[config.mk]
export PLATFORM = ihp-sg13g2
export DESIGN_NAME = operand_fetch_stage
export DESIGN_NICKNAME = d
export VERILOG_FILES = /design/src/rtl/cpu_pkg.sv /design/src/rtl/reg_scoreboard.sv /design/src/rtl/operand_fetch_stage.sv
export SDC_FILE = /design/constraint.sdc
export NUM_CORES = 1
export LEC_CHECK = 0
export BUFFER_PORTS_ARGS = -buffer_cell sg13g2_buf_2
export CORE_MARGIN = 20
export CORE_UTILIZATION = 45
export CTS_BUF_LIST = sg13g2_buf_4
export DETAILED_ROUTE_END_ITERATION = 16
export PLACE_DENSITY = 0.71
export SLEW_MARGIN = 0
export SYNTH_ARGS = -nofsm -noshare
export SYNTH_HDL_FRONTEND = slang
export SYNTH_SLANG_ARGS = --single-unit
[constraint.sdc]
create_clock -name clk -period 3.6 [get_ports clk]
set_input_delay 0.54 -clock clk [delete_from_list [all_inputs] [get_ports clk]]
set_output_delay 0.54 -clock clk [all_outputs]
set_load 0.02 [all_outputs]
[src/rtl/cpu_pkg.sv]
// Shared types and constants for the operand-fetch slice of the CPU pipeline.
// XLEN      : operand/data width
// NREGS     : architectural register count
// REG_IDX_W : register index width
// PAYLOAD_W : width of the opaque decoded control carried to execute
// reg_idx_t   : register index type
// of_bundle_t : contents of the operand-fetch output register
package cpu_pkg;

    localparam int XLEN      = 32;
    localparam int NREGS     = 32;
    localparam int REG_IDX_W = $clog2(NREGS);
    localparam int PAYLOAD_W = 96;

    typedef logic [REG_IDX_W-1:0] reg_idx_t;

    typedef struct packed {
        logic [XLEN-1:0]      a;
        logic [XLEN-1:0]      b;
        reg_idx_t             rd;
        logic                 rd_we;
        logic [PAYLOAD_W-1:0] payload;
    } of_bundle_t;

endpackage

[src/rtl/reg_scoreboard.sv]
// Pending-write scoreboard: one bit per architectural register, set when a
// writer issues and cleared when it retires or is flushed out of the stage.
// Ports:
//   clk, reset          : clock, synchronous active-high reset
//   set_en/set_idx      : mark a register as having an in-flight writer
//   clr_en/clr_idx      : writeback retirement (written or killed)
//   fclr_en/fclr_idx    : flush of the writer held in the output register
//   raw1_idx, raw2_idx  : source registers to test for RAW hazards
//   waw_en/waw_idx      : destination register to test for WAW hazard
//   raw1, raw2, waw     : hazard results (retiring register is exempt)
//   pend                : current scoreboard contents
module reg_scoreboard
    import cpu_pkg::*;
(
    input  logic             clk,
    input  logic             reset,
    input  logic             set_en,
    input  reg_idx_t         set_idx,
    input  logic             clr_en,
    input  reg_idx_t         clr_idx,
    input  logic             fclr_en,
    input  reg_idx_t         fclr_idx,
    input  reg_idx_t         raw1_idx,
    input  reg_idx_t         raw2_idx,
    input  logic             waw_en,
    input  reg_idx_t         waw_idx,
    output logic             raw1,
    output logic             raw2,
    output logic             waw,
    output logic [NREGS-1:0] pend
);

    logic [NREGS-1:0] pend_reg;
    logic [NREGS-1:0] pend_next;

    // x0 is hardwired to zero and never tracked.
    assign pend_next[0] = 1'b0;

    // Set has priority over both clears: the only legal overlap is a new
    // writer issuing in the same cycle its predecessor retires.
    genvar gi;
    generate
        for (gi = 1; gi < NREGS; gi++) begin : g_pend
            localparam reg_idx_t IDX = reg_idx_t'(gi);
            assign pend_next[gi] = (set_en && set_idx == IDX) ||
                                   (pend_reg[gi] &&
                                    !(clr_en && clr_idx == IDX) &&
                                    !(fclr_en && fclr_idx == IDX));
        end
    endgenerate

    always_ff @(posedge clk) begin
        if (reset) begin
            pend_reg <= '0;
        end else begin
            pend_reg <= pend_next;
        end
    end

    // A register retiring this cycle no longer blocks: its value is on the
    // bypass (or it was killed and the register file already holds the
    // architectural value).
    assign raw1 = (raw1_idx != '0) && pend_reg[raw1_idx] &&
                  !(clr_en && clr_idx == raw1_idx);
    assign raw2 = (raw2_idx != '0) && pend_reg[raw2_idx] &&
                  !(clr_en && clr_idx == raw2_idx);
    assign waw  = waw_en && (waw_idx != '0) && pend_reg[waw_idx] &&
                  !(clr_en && clr_idx == waw_idx);

    assign pend = pend_reg;

endmodule

[src/rtl/operand_fetch_stage.sv]
// Decode-to-execute operand fetch stage. Drives register-file read addresses,
// merges read data with the writeback bypass, stalls on RAW/WAW hazards
// tracked by a scoreboard and holds the result in a valid/ready register.
// Ports:
//   clk, reset                  : clock, synchronous active-high reset
//   id_valid/id_ready           : decode handshake
//   id_rs1, id_rs2, id_rd,
//   id_rd_we, id_payload        : decoded instruction
//   rf_ra, rf_rb / rf_a, rf_b   : register-file read addresses / data
//   wb_valid, wb_wen, wb_rd,
//   wb_data                     : retirement from writeback
//   flush                       : kill held and offered instructions
//   ex_valid/ex_ready           : execute handshake
//   ex_a, ex_b, ex_rd,
//   ex_rd_we, ex_payload        : registered operands and control
// The bundle type comes from cpu_pkg, so the parameters are expected to
// keep their package-derived defaults.
module operand_fetch_stage
    import cpu_pkg::*;
#(
    parameter int XLEN      = cpu_pkg::XLEN,
    parameter int NREGS     = cpu_pkg::NREGS,
    parameter int PAYLOAD_W = cpu_pkg::PAYLOAD_W
) (
    input  logic                 clk,
    input  logic                 reset,
    input  logic                 id_valid,
    output logic                 id_ready,
    input  reg_idx_t             id_rs1,
    input  reg_idx_t             id_rs2,
    input  reg_idx_t             id_rd,
    input  logic                 id_rd_we,
    input  logic [PAYLOAD_W-1:0] id_payload,
    output reg_idx_t             rf_ra,
    output reg_idx_t             rf_rb,
    input  logic [XLEN-1:0]      rf_a,
    input  logic [XLEN-1:0]      rf_b,
    input  logic                 wb_valid,
    input  logic                 wb_wen,
    input  reg_idx_t             wb_rd,
    input  logic [XLEN-1:0]      wb_data,
    input  logic                 flush,
    output logic                 ex_valid,
    input  logic                 ex_ready,
    output logic [XLEN-1:0]      ex_a,
    output logic [XLEN-1:0]      ex_b,
    output reg_idx_t             ex_rd,
    output logic                 ex_rd_we,
    output logic [PAYLOAD_W-1:0] ex_payload
);

    logic             ex_valid_reg;
    of_bundle_t       ex_bundle_reg;
    of_bundle_t       ex_bundle_next;
    logic [XLEN-1:0]  op1;
    logic [XLEN-1:0]  op2;
    logic             raw1;
    logic             raw2;
    logic             waw;
    logic             space;
    logic             issue;
    logic             set_en;
    logic             fclr_en;
    logic [NREGS-1:0] pend;

    assign rf_ra = id_rs1;
    assign rf_rb = id_rs2;

    // The register file commits at the edge, so a same-cycle writeback must
    // be forwarded here or the stage would capture the stale value.
    assign op1 = (wb_valid && wb_wen && wb_rd == id_rs1 && id_rs1 != '0) ? wb_data : rf_a;
    assign op2 = (wb_valid && wb_wen && wb_rd == id_rs2 && id_rs2 != '0) ? wb_data : rf_b;

    assign space    = !ex_valid_reg || ex_ready;
    assign id_ready = space && !raw1 && !raw2 && !waw && !flush;
    assign issue    = id_valid && id_ready;
    assign set_en   = issue && id_rd_we && (id_rd != '0);
    // The held writer is discarded and will never retire, so its pending
    // bit has to be dropped here.
    assign fclr_en  = flush && ex_valid_reg && ex_bundle_reg.rd_we && (ex_bundle_reg.rd != '0);

    reg_scoreboard u_scoreboard (
        .clk      (clk),
        .reset    (reset),
        .set_en   (set_en),
        .set_idx  (id_rd),
        .clr_en   (wb_valid),
        .clr_idx  (wb_rd),
        .fclr_en  (fclr_en),
        .fclr_idx (ex_bundle_reg.rd),
        .raw1_idx (id_rs1),
        .raw2_idx (id_rs2),
        .waw_en   (id_rd_we),
        .waw_idx  (id_rd),
        .raw1     (raw1),
        .raw2     (raw2),
        .waw      (waw),
        .pend     (pend)
    );

    always_comb begin
        ex_bundle_next         = ex_bundle_reg;
        ex_bundle_next.a       = op1;
        ex_bundle_next.b       = op2;
        ex_bundle_next.rd      = id_rd;
        ex_bundle_next.rd_we   = id_rd_we;
        ex_bundle_next.payload = id_payload;
    end

    // Data fields only change on issue; drain and flush just drop valid.
    always_ff @(posedge clk) begin
        if (reset) begin
            ex_valid_reg  <= 1'b0;
            ex_bundle_reg <= '0;
        end else if (flush) begin
            ex_valid_reg  <= 1'b0;
        end else if (issue) begin
            ex_valid_reg  <= 1'b1;
            ex_bundle_reg <= ex_bundle_next;
        end else if (ex_ready) begin
            ex_valid_reg  <= 1'b0;
        end
    end

    assign ex_valid   = ex_valid_reg;
    assign ex_a       = ex_bundle_reg.a;
    assign ex_b       = ex_bundle_reg.b;
    assign ex_rd      = ex_bundle_reg.rd;
    assign ex_rd_we   = ex_bundle_reg.rd_we;
    assign ex_payload = ex_bundle_reg.payload;

    // Every retirement must correspond to a tracked in-flight writer.
    a_wb_pending: assert property (@(posedge clk) disable iff (reset)
        (wb_valid && wb_rd != '0) |-> pend[wb_rd]);

    // Back-pressured output must not change under the consumer.
    a_ex_stable: assert property (@(posedge clk)
        (!reset && !flush && ex_valid_reg && !ex_ready) |=>
        (ex_valid_reg && $stable(ex_bundle_reg)));

endmodule

* Word-level counts from Yosys, hierarchy flattened *
Index checks and enable logic that the tools add are counted.

operators by class
  $add $sub $neg = 0
  multiply operators = 0
  divide/modulo/power cells = 0
  $lt $le $gt $ge = 3
  equal/unequal tests = 96
  shifts and indexed selects = 0
  mux-type cells = 10
  bitwise operators = 1
  reduce and logical (&&, ||, !) cells = 289

operators by type and width
  kind                                                                           number
  5-bit == test (second input constant)                                          48
  1-bit logical AND                                                              180
  5-bit by 4-bit == test with 1-bit output (second input constant)               24
  1-bit logical NOT                                                              70
  32-bit two-way mux                                                             2
  5-bit by 3-bit == test with 1-bit output (second input constant)               12
  1-bit logical OR                                                               32
  5-bit by 2-bit == test with 1-bit output (second input constant)               6
  5-bit nonzero test                                                             4
  5-bit by 6-bit less-than comparator with 1-bit output (second input constant)  3
  1-bit binary-select mux with 5-bit select                                      3
  5-bit by 1-bit == test with 1-bit output (second input constant)               3
  5-bit == test                                                                  3
  1-bit two-way mux                                                              5
  2-bit AND reduction                                                            1
  2-bit nonzero test                                                             1
  2-bit OR reduction                                                             1
  1-bit NOT                                                                      1

storage, ports and cells
  bits in registers = 199
  latch bits = 0
  RAM bits = 0
  memory bits (read-only) = 0
  input port bits = 220
  output and inout port bits = 178
  memories = 0

* Depth between registers and ports, before layout *
  depth in word-level cells = 14
  depth in mapped cells = 13
  depth with buffers taken out = 7

* By module *
A second synthesis with hierarchy kept.

second synthesis, totals
  cell total of the unflattened synthesis = 1,132
  area, all modules = 20,113.9 um^2

by module, submodules not included
  module               times used  cells an instance  area an instance (um^2)  seq. area each (um^2)
  operand_fetch_stage  1           855                15,393.4                 8,181.1
  reg_scoreboard       1           277                4,720.5                  1,518.7

* Worst setup path before layout *
Ideal clock, no wire load.

  kind = input port to output port
  from = in id_rd[2]
  to = out id_ready
  data arrival time = 1.549 ns
  path slack = 1.511 ns
  stages = 8
  buffers on the path = 2
  path through = buf_4 -> mux4_1 -> mux2_1 -> and2_1 -> or3_1 -> a22oi_1 -> buf_2 -> and4_1

between the ends
  cells in the longest elaborated chain, start to end = 7
  elaborated cells between the ends (all ways) = 12
  those cells by class = 1 x eq/ne; 2 x mux; 9 x reduce/logical

RTL lines
  element                                                            RTL line                                    text
  from (decl)                                                        operand_fetch_stage.sv:31                   input reg_idx_t id_rd,
  1-bit binary-select mux with 5-bit select (tied with other cells)  reg_scoreboard.sv:67                        assign waw = waw_en && (waw_idx != '0) && pend_reg[waw_idx] &&
  1-bit two-way mux (implied by the code) (tied with other cells)    reg_scoreboard.sv:67
  1-bit logical AND / 1-bit logical NOT (equally long branches)      reg_scoreboard.sv:67, reg_scoreboard.sv:68
  1-bit logical AND (*)                                              reg_scoreboard.sv:67
  1-bit logical NOT (*)                                              operand_fetch_stage.sv:75                   assign id_ready = space && !raw1 && !raw2 && !waw && !flush;
  1-bit logical AND (*) (2 in series)                                operand_fetch_stage.sv:75
  to (decl)                                                          operand_fetch_stage.sv:28                   output logic id_ready,

Mark *: on every way between the ends. The rest lies on a longest branch, timed or not. The select of a mux whose other input is x is not followed.

* Worst setup path in the final report *
  from = in id_rs1[3]
  to = out id_ready

between the ends
  cells in the longest elaborated chain, start to end = 9
  elaborated cells between the ends (all ways) = 13
  those cells by class = 1 x eq/ne; 2 x mux; 10 x reduce/logical

RTL lines
  element                                                                              RTL line                                    text
  from (decl)                                                                          operand_fetch_stage.sv:29                   input reg_idx_t id_rs1,
  1-bit binary-select mux with 5-bit select / 5-bit == test (equally long branches)    reg_scoreboard.sv:63, reg_scoreboard.sv:64
  1-bit two-way mux (implied by the code) / 1-bit logical AND (equally long branches)  reg_scoreboard.sv:63, reg_scoreboard.sv:64
  1-bit logical AND / 1-bit logical NOT (equally long branches)                        reg_scoreboard.sv:63, reg_scoreboard.sv:64
  1-bit logical AND (*)                                                                reg_scoreboard.sv:63                        assign raw1 = (raw1_idx != '0) && pend_reg[raw1_idx] &&
  1-bit logical NOT (*)                                                                operand_fetch_stage.sv:75
  1-bit logical AND (*) (4 in series)                                                  operand_fetch_stage.sv:75

Marks and branches as above.

==> impl_metrics.json <==
{
  "fillCellCount": 2620,
  "syn_area_mm2": 0.0218,
  "routed_wl_um": 53500,
  "status": "finished, violations left",
  "worstSkewPairLatency_ps": 400,
  "coreArea_mm2": 0.0474,
  "grt-ovfl-total": 0,
  "cp-start-kind": "primary input",
  "hold_class": "in -> reg",
  "cts_buffers": 49,
  "hold_path_startpoint": "id_rd_we",
  "io_buffers": 397,
  "track_usage": 0.102,
  "ys_ff_latch": 198,
  "cts_resized": 0,
  "yosysUniqueCellTypes": 34,
  "antenna_found_initial": 0,
  "drive_gt1_frac": 0.240,
  "finClkSkew_ps": 23.4,
  "cts_tree": "done",
  "cts-root-buf": "buf_4",
  "diodes": 0,
  "grt_pass1_vias": 10931,
  "wl_metal3_um": 23300,
  "seq_area_frac_synth": 0.445,
  "setup_viol": 0,
  "place_hpwl_um": 44500,
  "die_w_um": 260,
  "htree_num_levels": 5,
  "min_path_cells": 3,
  "synth_area_leaders": "dfrbpq_1 (44%), mux2_1 (14%), nor2b_1 (12%)",
  "die_h_um": 260,
  "metal2_usage": 0.257,
  "largest_reg_flops": 96,
  "synth_top_area_frac": 0.445,
  "cts_setup_buffers": 0,
  "cp.arrival_ps": 2140,
  "die_area_mm2": 0.0677,
  "crit_start": "id_rs1[3]",
  "wl_metal4_um": 1790,
  "synth_warnings": 1,
  "syn_inst": 1268,
  "num-nets-final": 2127,
  "multi_input_area_mm2": 0.0105,
  "violations": "max-fanout violations",
  "yosysTopAreaCell": "dfrbpq_1",
  "fin_ws_ps": 915,
  "fin_setup_tns_ps": 0,
  "synth_area_per_cell_um2": 17.2,
  "peakVddDrop_uv": 3210,
  "drt-metal2-wl_um": 28500,
  "worst_pin_slew_ps": 617,
  "ff_latch_area_mm2": 0.00970,
  "drt_iter0_drc": 624,
  "post-place-ws_ps": 634,
  "floorplan.initialDensity": 0.460,
  "p_leak_nw": 1420,
  "detail-route-antenna-nets": 0,
  "maxCapViolations": 0,
  "routedWlPerCell_um": 28.0,
  "vias": 10363,
  "grtUsagemetal4": 0.00229,
  "tap_cells": 0,
  "cp_max_fo": 7,
  "drv_fanout": 1,
  "worstSetupPathType": "in -> out",
  "busiest_layer": "Metal2",
  "clock_path_buffers": 3,
  "finalHoldViolations": 0,
  "vias_per_cell": 5.42,
  "r2r_start": "u_scoreboard.pend[12]",
  "post-route-drc-count": 0,
  "area_delta_synth_final_pct": 23.4,
  "rsz0062_at_grt": "false",
  "grt_max_degree": 17,
  "metal3_usage": 0.160,
  "cts_sinks": 198,
  "finalWeightedCongestion": 0.621,
  "cp-end-kind": "output pin",
  "max_slew_margin": 0.754,
  "min_period_ps": 2680,
  "io_pins": 398,
  "ctsHoldBuffers": 0,
  "drtPass1Iterations": 5,
  "cp.required_ps": 3060,
  "fmax_mhz": 372,
  "clkTransAtPathRegs_ps": 60,
  "std_cell_rows": 57,
  "powerDensity_mw_per_mm2": 178,
  "slew_violations": 0,
  "r2r_cells": 9,
  "fin_crit_sh": 0.746,
  "grt_pass1_wl_um": 79700
}
==> logic make-up (layout without fill, tap and decap cells) <==
kind of cell | count (synthesis) | in the layout | synth area share
AND/OR/NAND/NOR | 562 | 562 | 0.226
flip-flops | 198 | 198 | 0.445
multiplexers | 194 | 194 | 0.177
AO/OA/AOI/OAI | 165 | 165 | 0.0698
buffers and inverters | 133 | 579 | 0.0729
XOR/XNOR | 15 | 15 | 0.00998
other | 1 | 198 | 0.000333
==> per-stage QoR <==
step / hold WS [ps] / utilization / instances / power [mW] / cell area [um^2]
finish: 346 / 0.568 / 1911 / 4.78 / 26900
global route: 276 / 0.568 / 1911 / 4.95 / 26900
CTS: 310 / 0.568 / 1911 / 4.81 / 26900
detailed placement: 334 / 0.552 / 1856 / 3.78 / 26200
global placement: 325 / 0.552 / 1856 / 3.77 / 26200
floorplan: 290 / - / 1465 / 3.58 / 23200
==> area by class of cell <==
type / count / area share
Multi-Input combinational cell: 936 / 0.391
Sequential cell: 198 / 0.360
Timing Repair Buffer: 514 / 0.166
Tie cell: 198 / 0.0534
Clock buffer: 49 / 0.0264
Inverter: 10 / 0.00202
Clock inverter: 6 / 0.00121
==> layout by cell type (no fill, tap or decap), drive strengths merged <==
master / n
xnor2: 13
o21ai: 62
a21oi: 98
inv: 16
nor2: 21
tiehi: 198
or3: 1
or4: 4
mux2: 178
nand3: 18
nand3b: 2
and2: 5
nand2b: 76
nor2b: 284
or2: 1
dfrbpq: 198
nor4: 3
and3: 1
a22oi: 2
and4: 3
nor3: 10
xor2: 2
a221oi: 3
nand2: 121
buf: 563
mux4: 16
nand4: 12
==> synth_stat cells <==
library cell / count
nor2b_1: 284
dfrbpq_1: 198
mux2_1: 172
nand2_1: 120
a21oi_1: 97
buf_1: 79
nand2b_1: 76
o21ai_1: 62
nor2_1: 21
nand3_1: 18
mux4_1: 16
buf_4: 14
xnor2_1: 13
nand4_1: 12
buf_8: 11
buf_2: 10
inv_1: 10
nor3_1: 10
buf_16: 9
mux2_2: 6
and2_1: 5
or4_1: 4
a221oi_1: 3
and4_1: 3
nor4_1: 3
a22oi_1: 2
nand3b_1: 2
xor2_1: 2
a21oi_2: 1
and3_1: 1
nand2_2: 1
or2_1: 1
or3_1: 1
tiehi: 1
==> worst paths after layout <==
path | end | slack [ps]
hold reg to reg | u_scoreboard.pend[8] | 360
setup reg to reg | ex_payload[89] | 1380
hold / removal | u_scoreboard.pend[16] | 350
setup / recovery | id_ready | 920
==> worst max-delay path, cell delays in order <==
cell     delay [ps]
buf_2           100
buf_1           240
mux4_1          290
mux2_1          120
nand3_1          50
nand4_1         140
a22oi_1         310
and4_1          240
buf_2           120
==> where the power goes <==
part	switching, mW	internal, mW	total, mW
Clock	0.539	0.505	1.05
Combinational	0.307	0.315	0.622
Sequential	0.0337	3.08	3.12
==> layer usage <==
metal   part of all wire  vias to the layer above
Metal3              0.43                      261
Metal5          0.000037                        -
Metal4             0.033                        2
Metal2              0.53                     4623
Metal1                 -                     5477
Note: power is estimated with default switching activity, not from simulation.
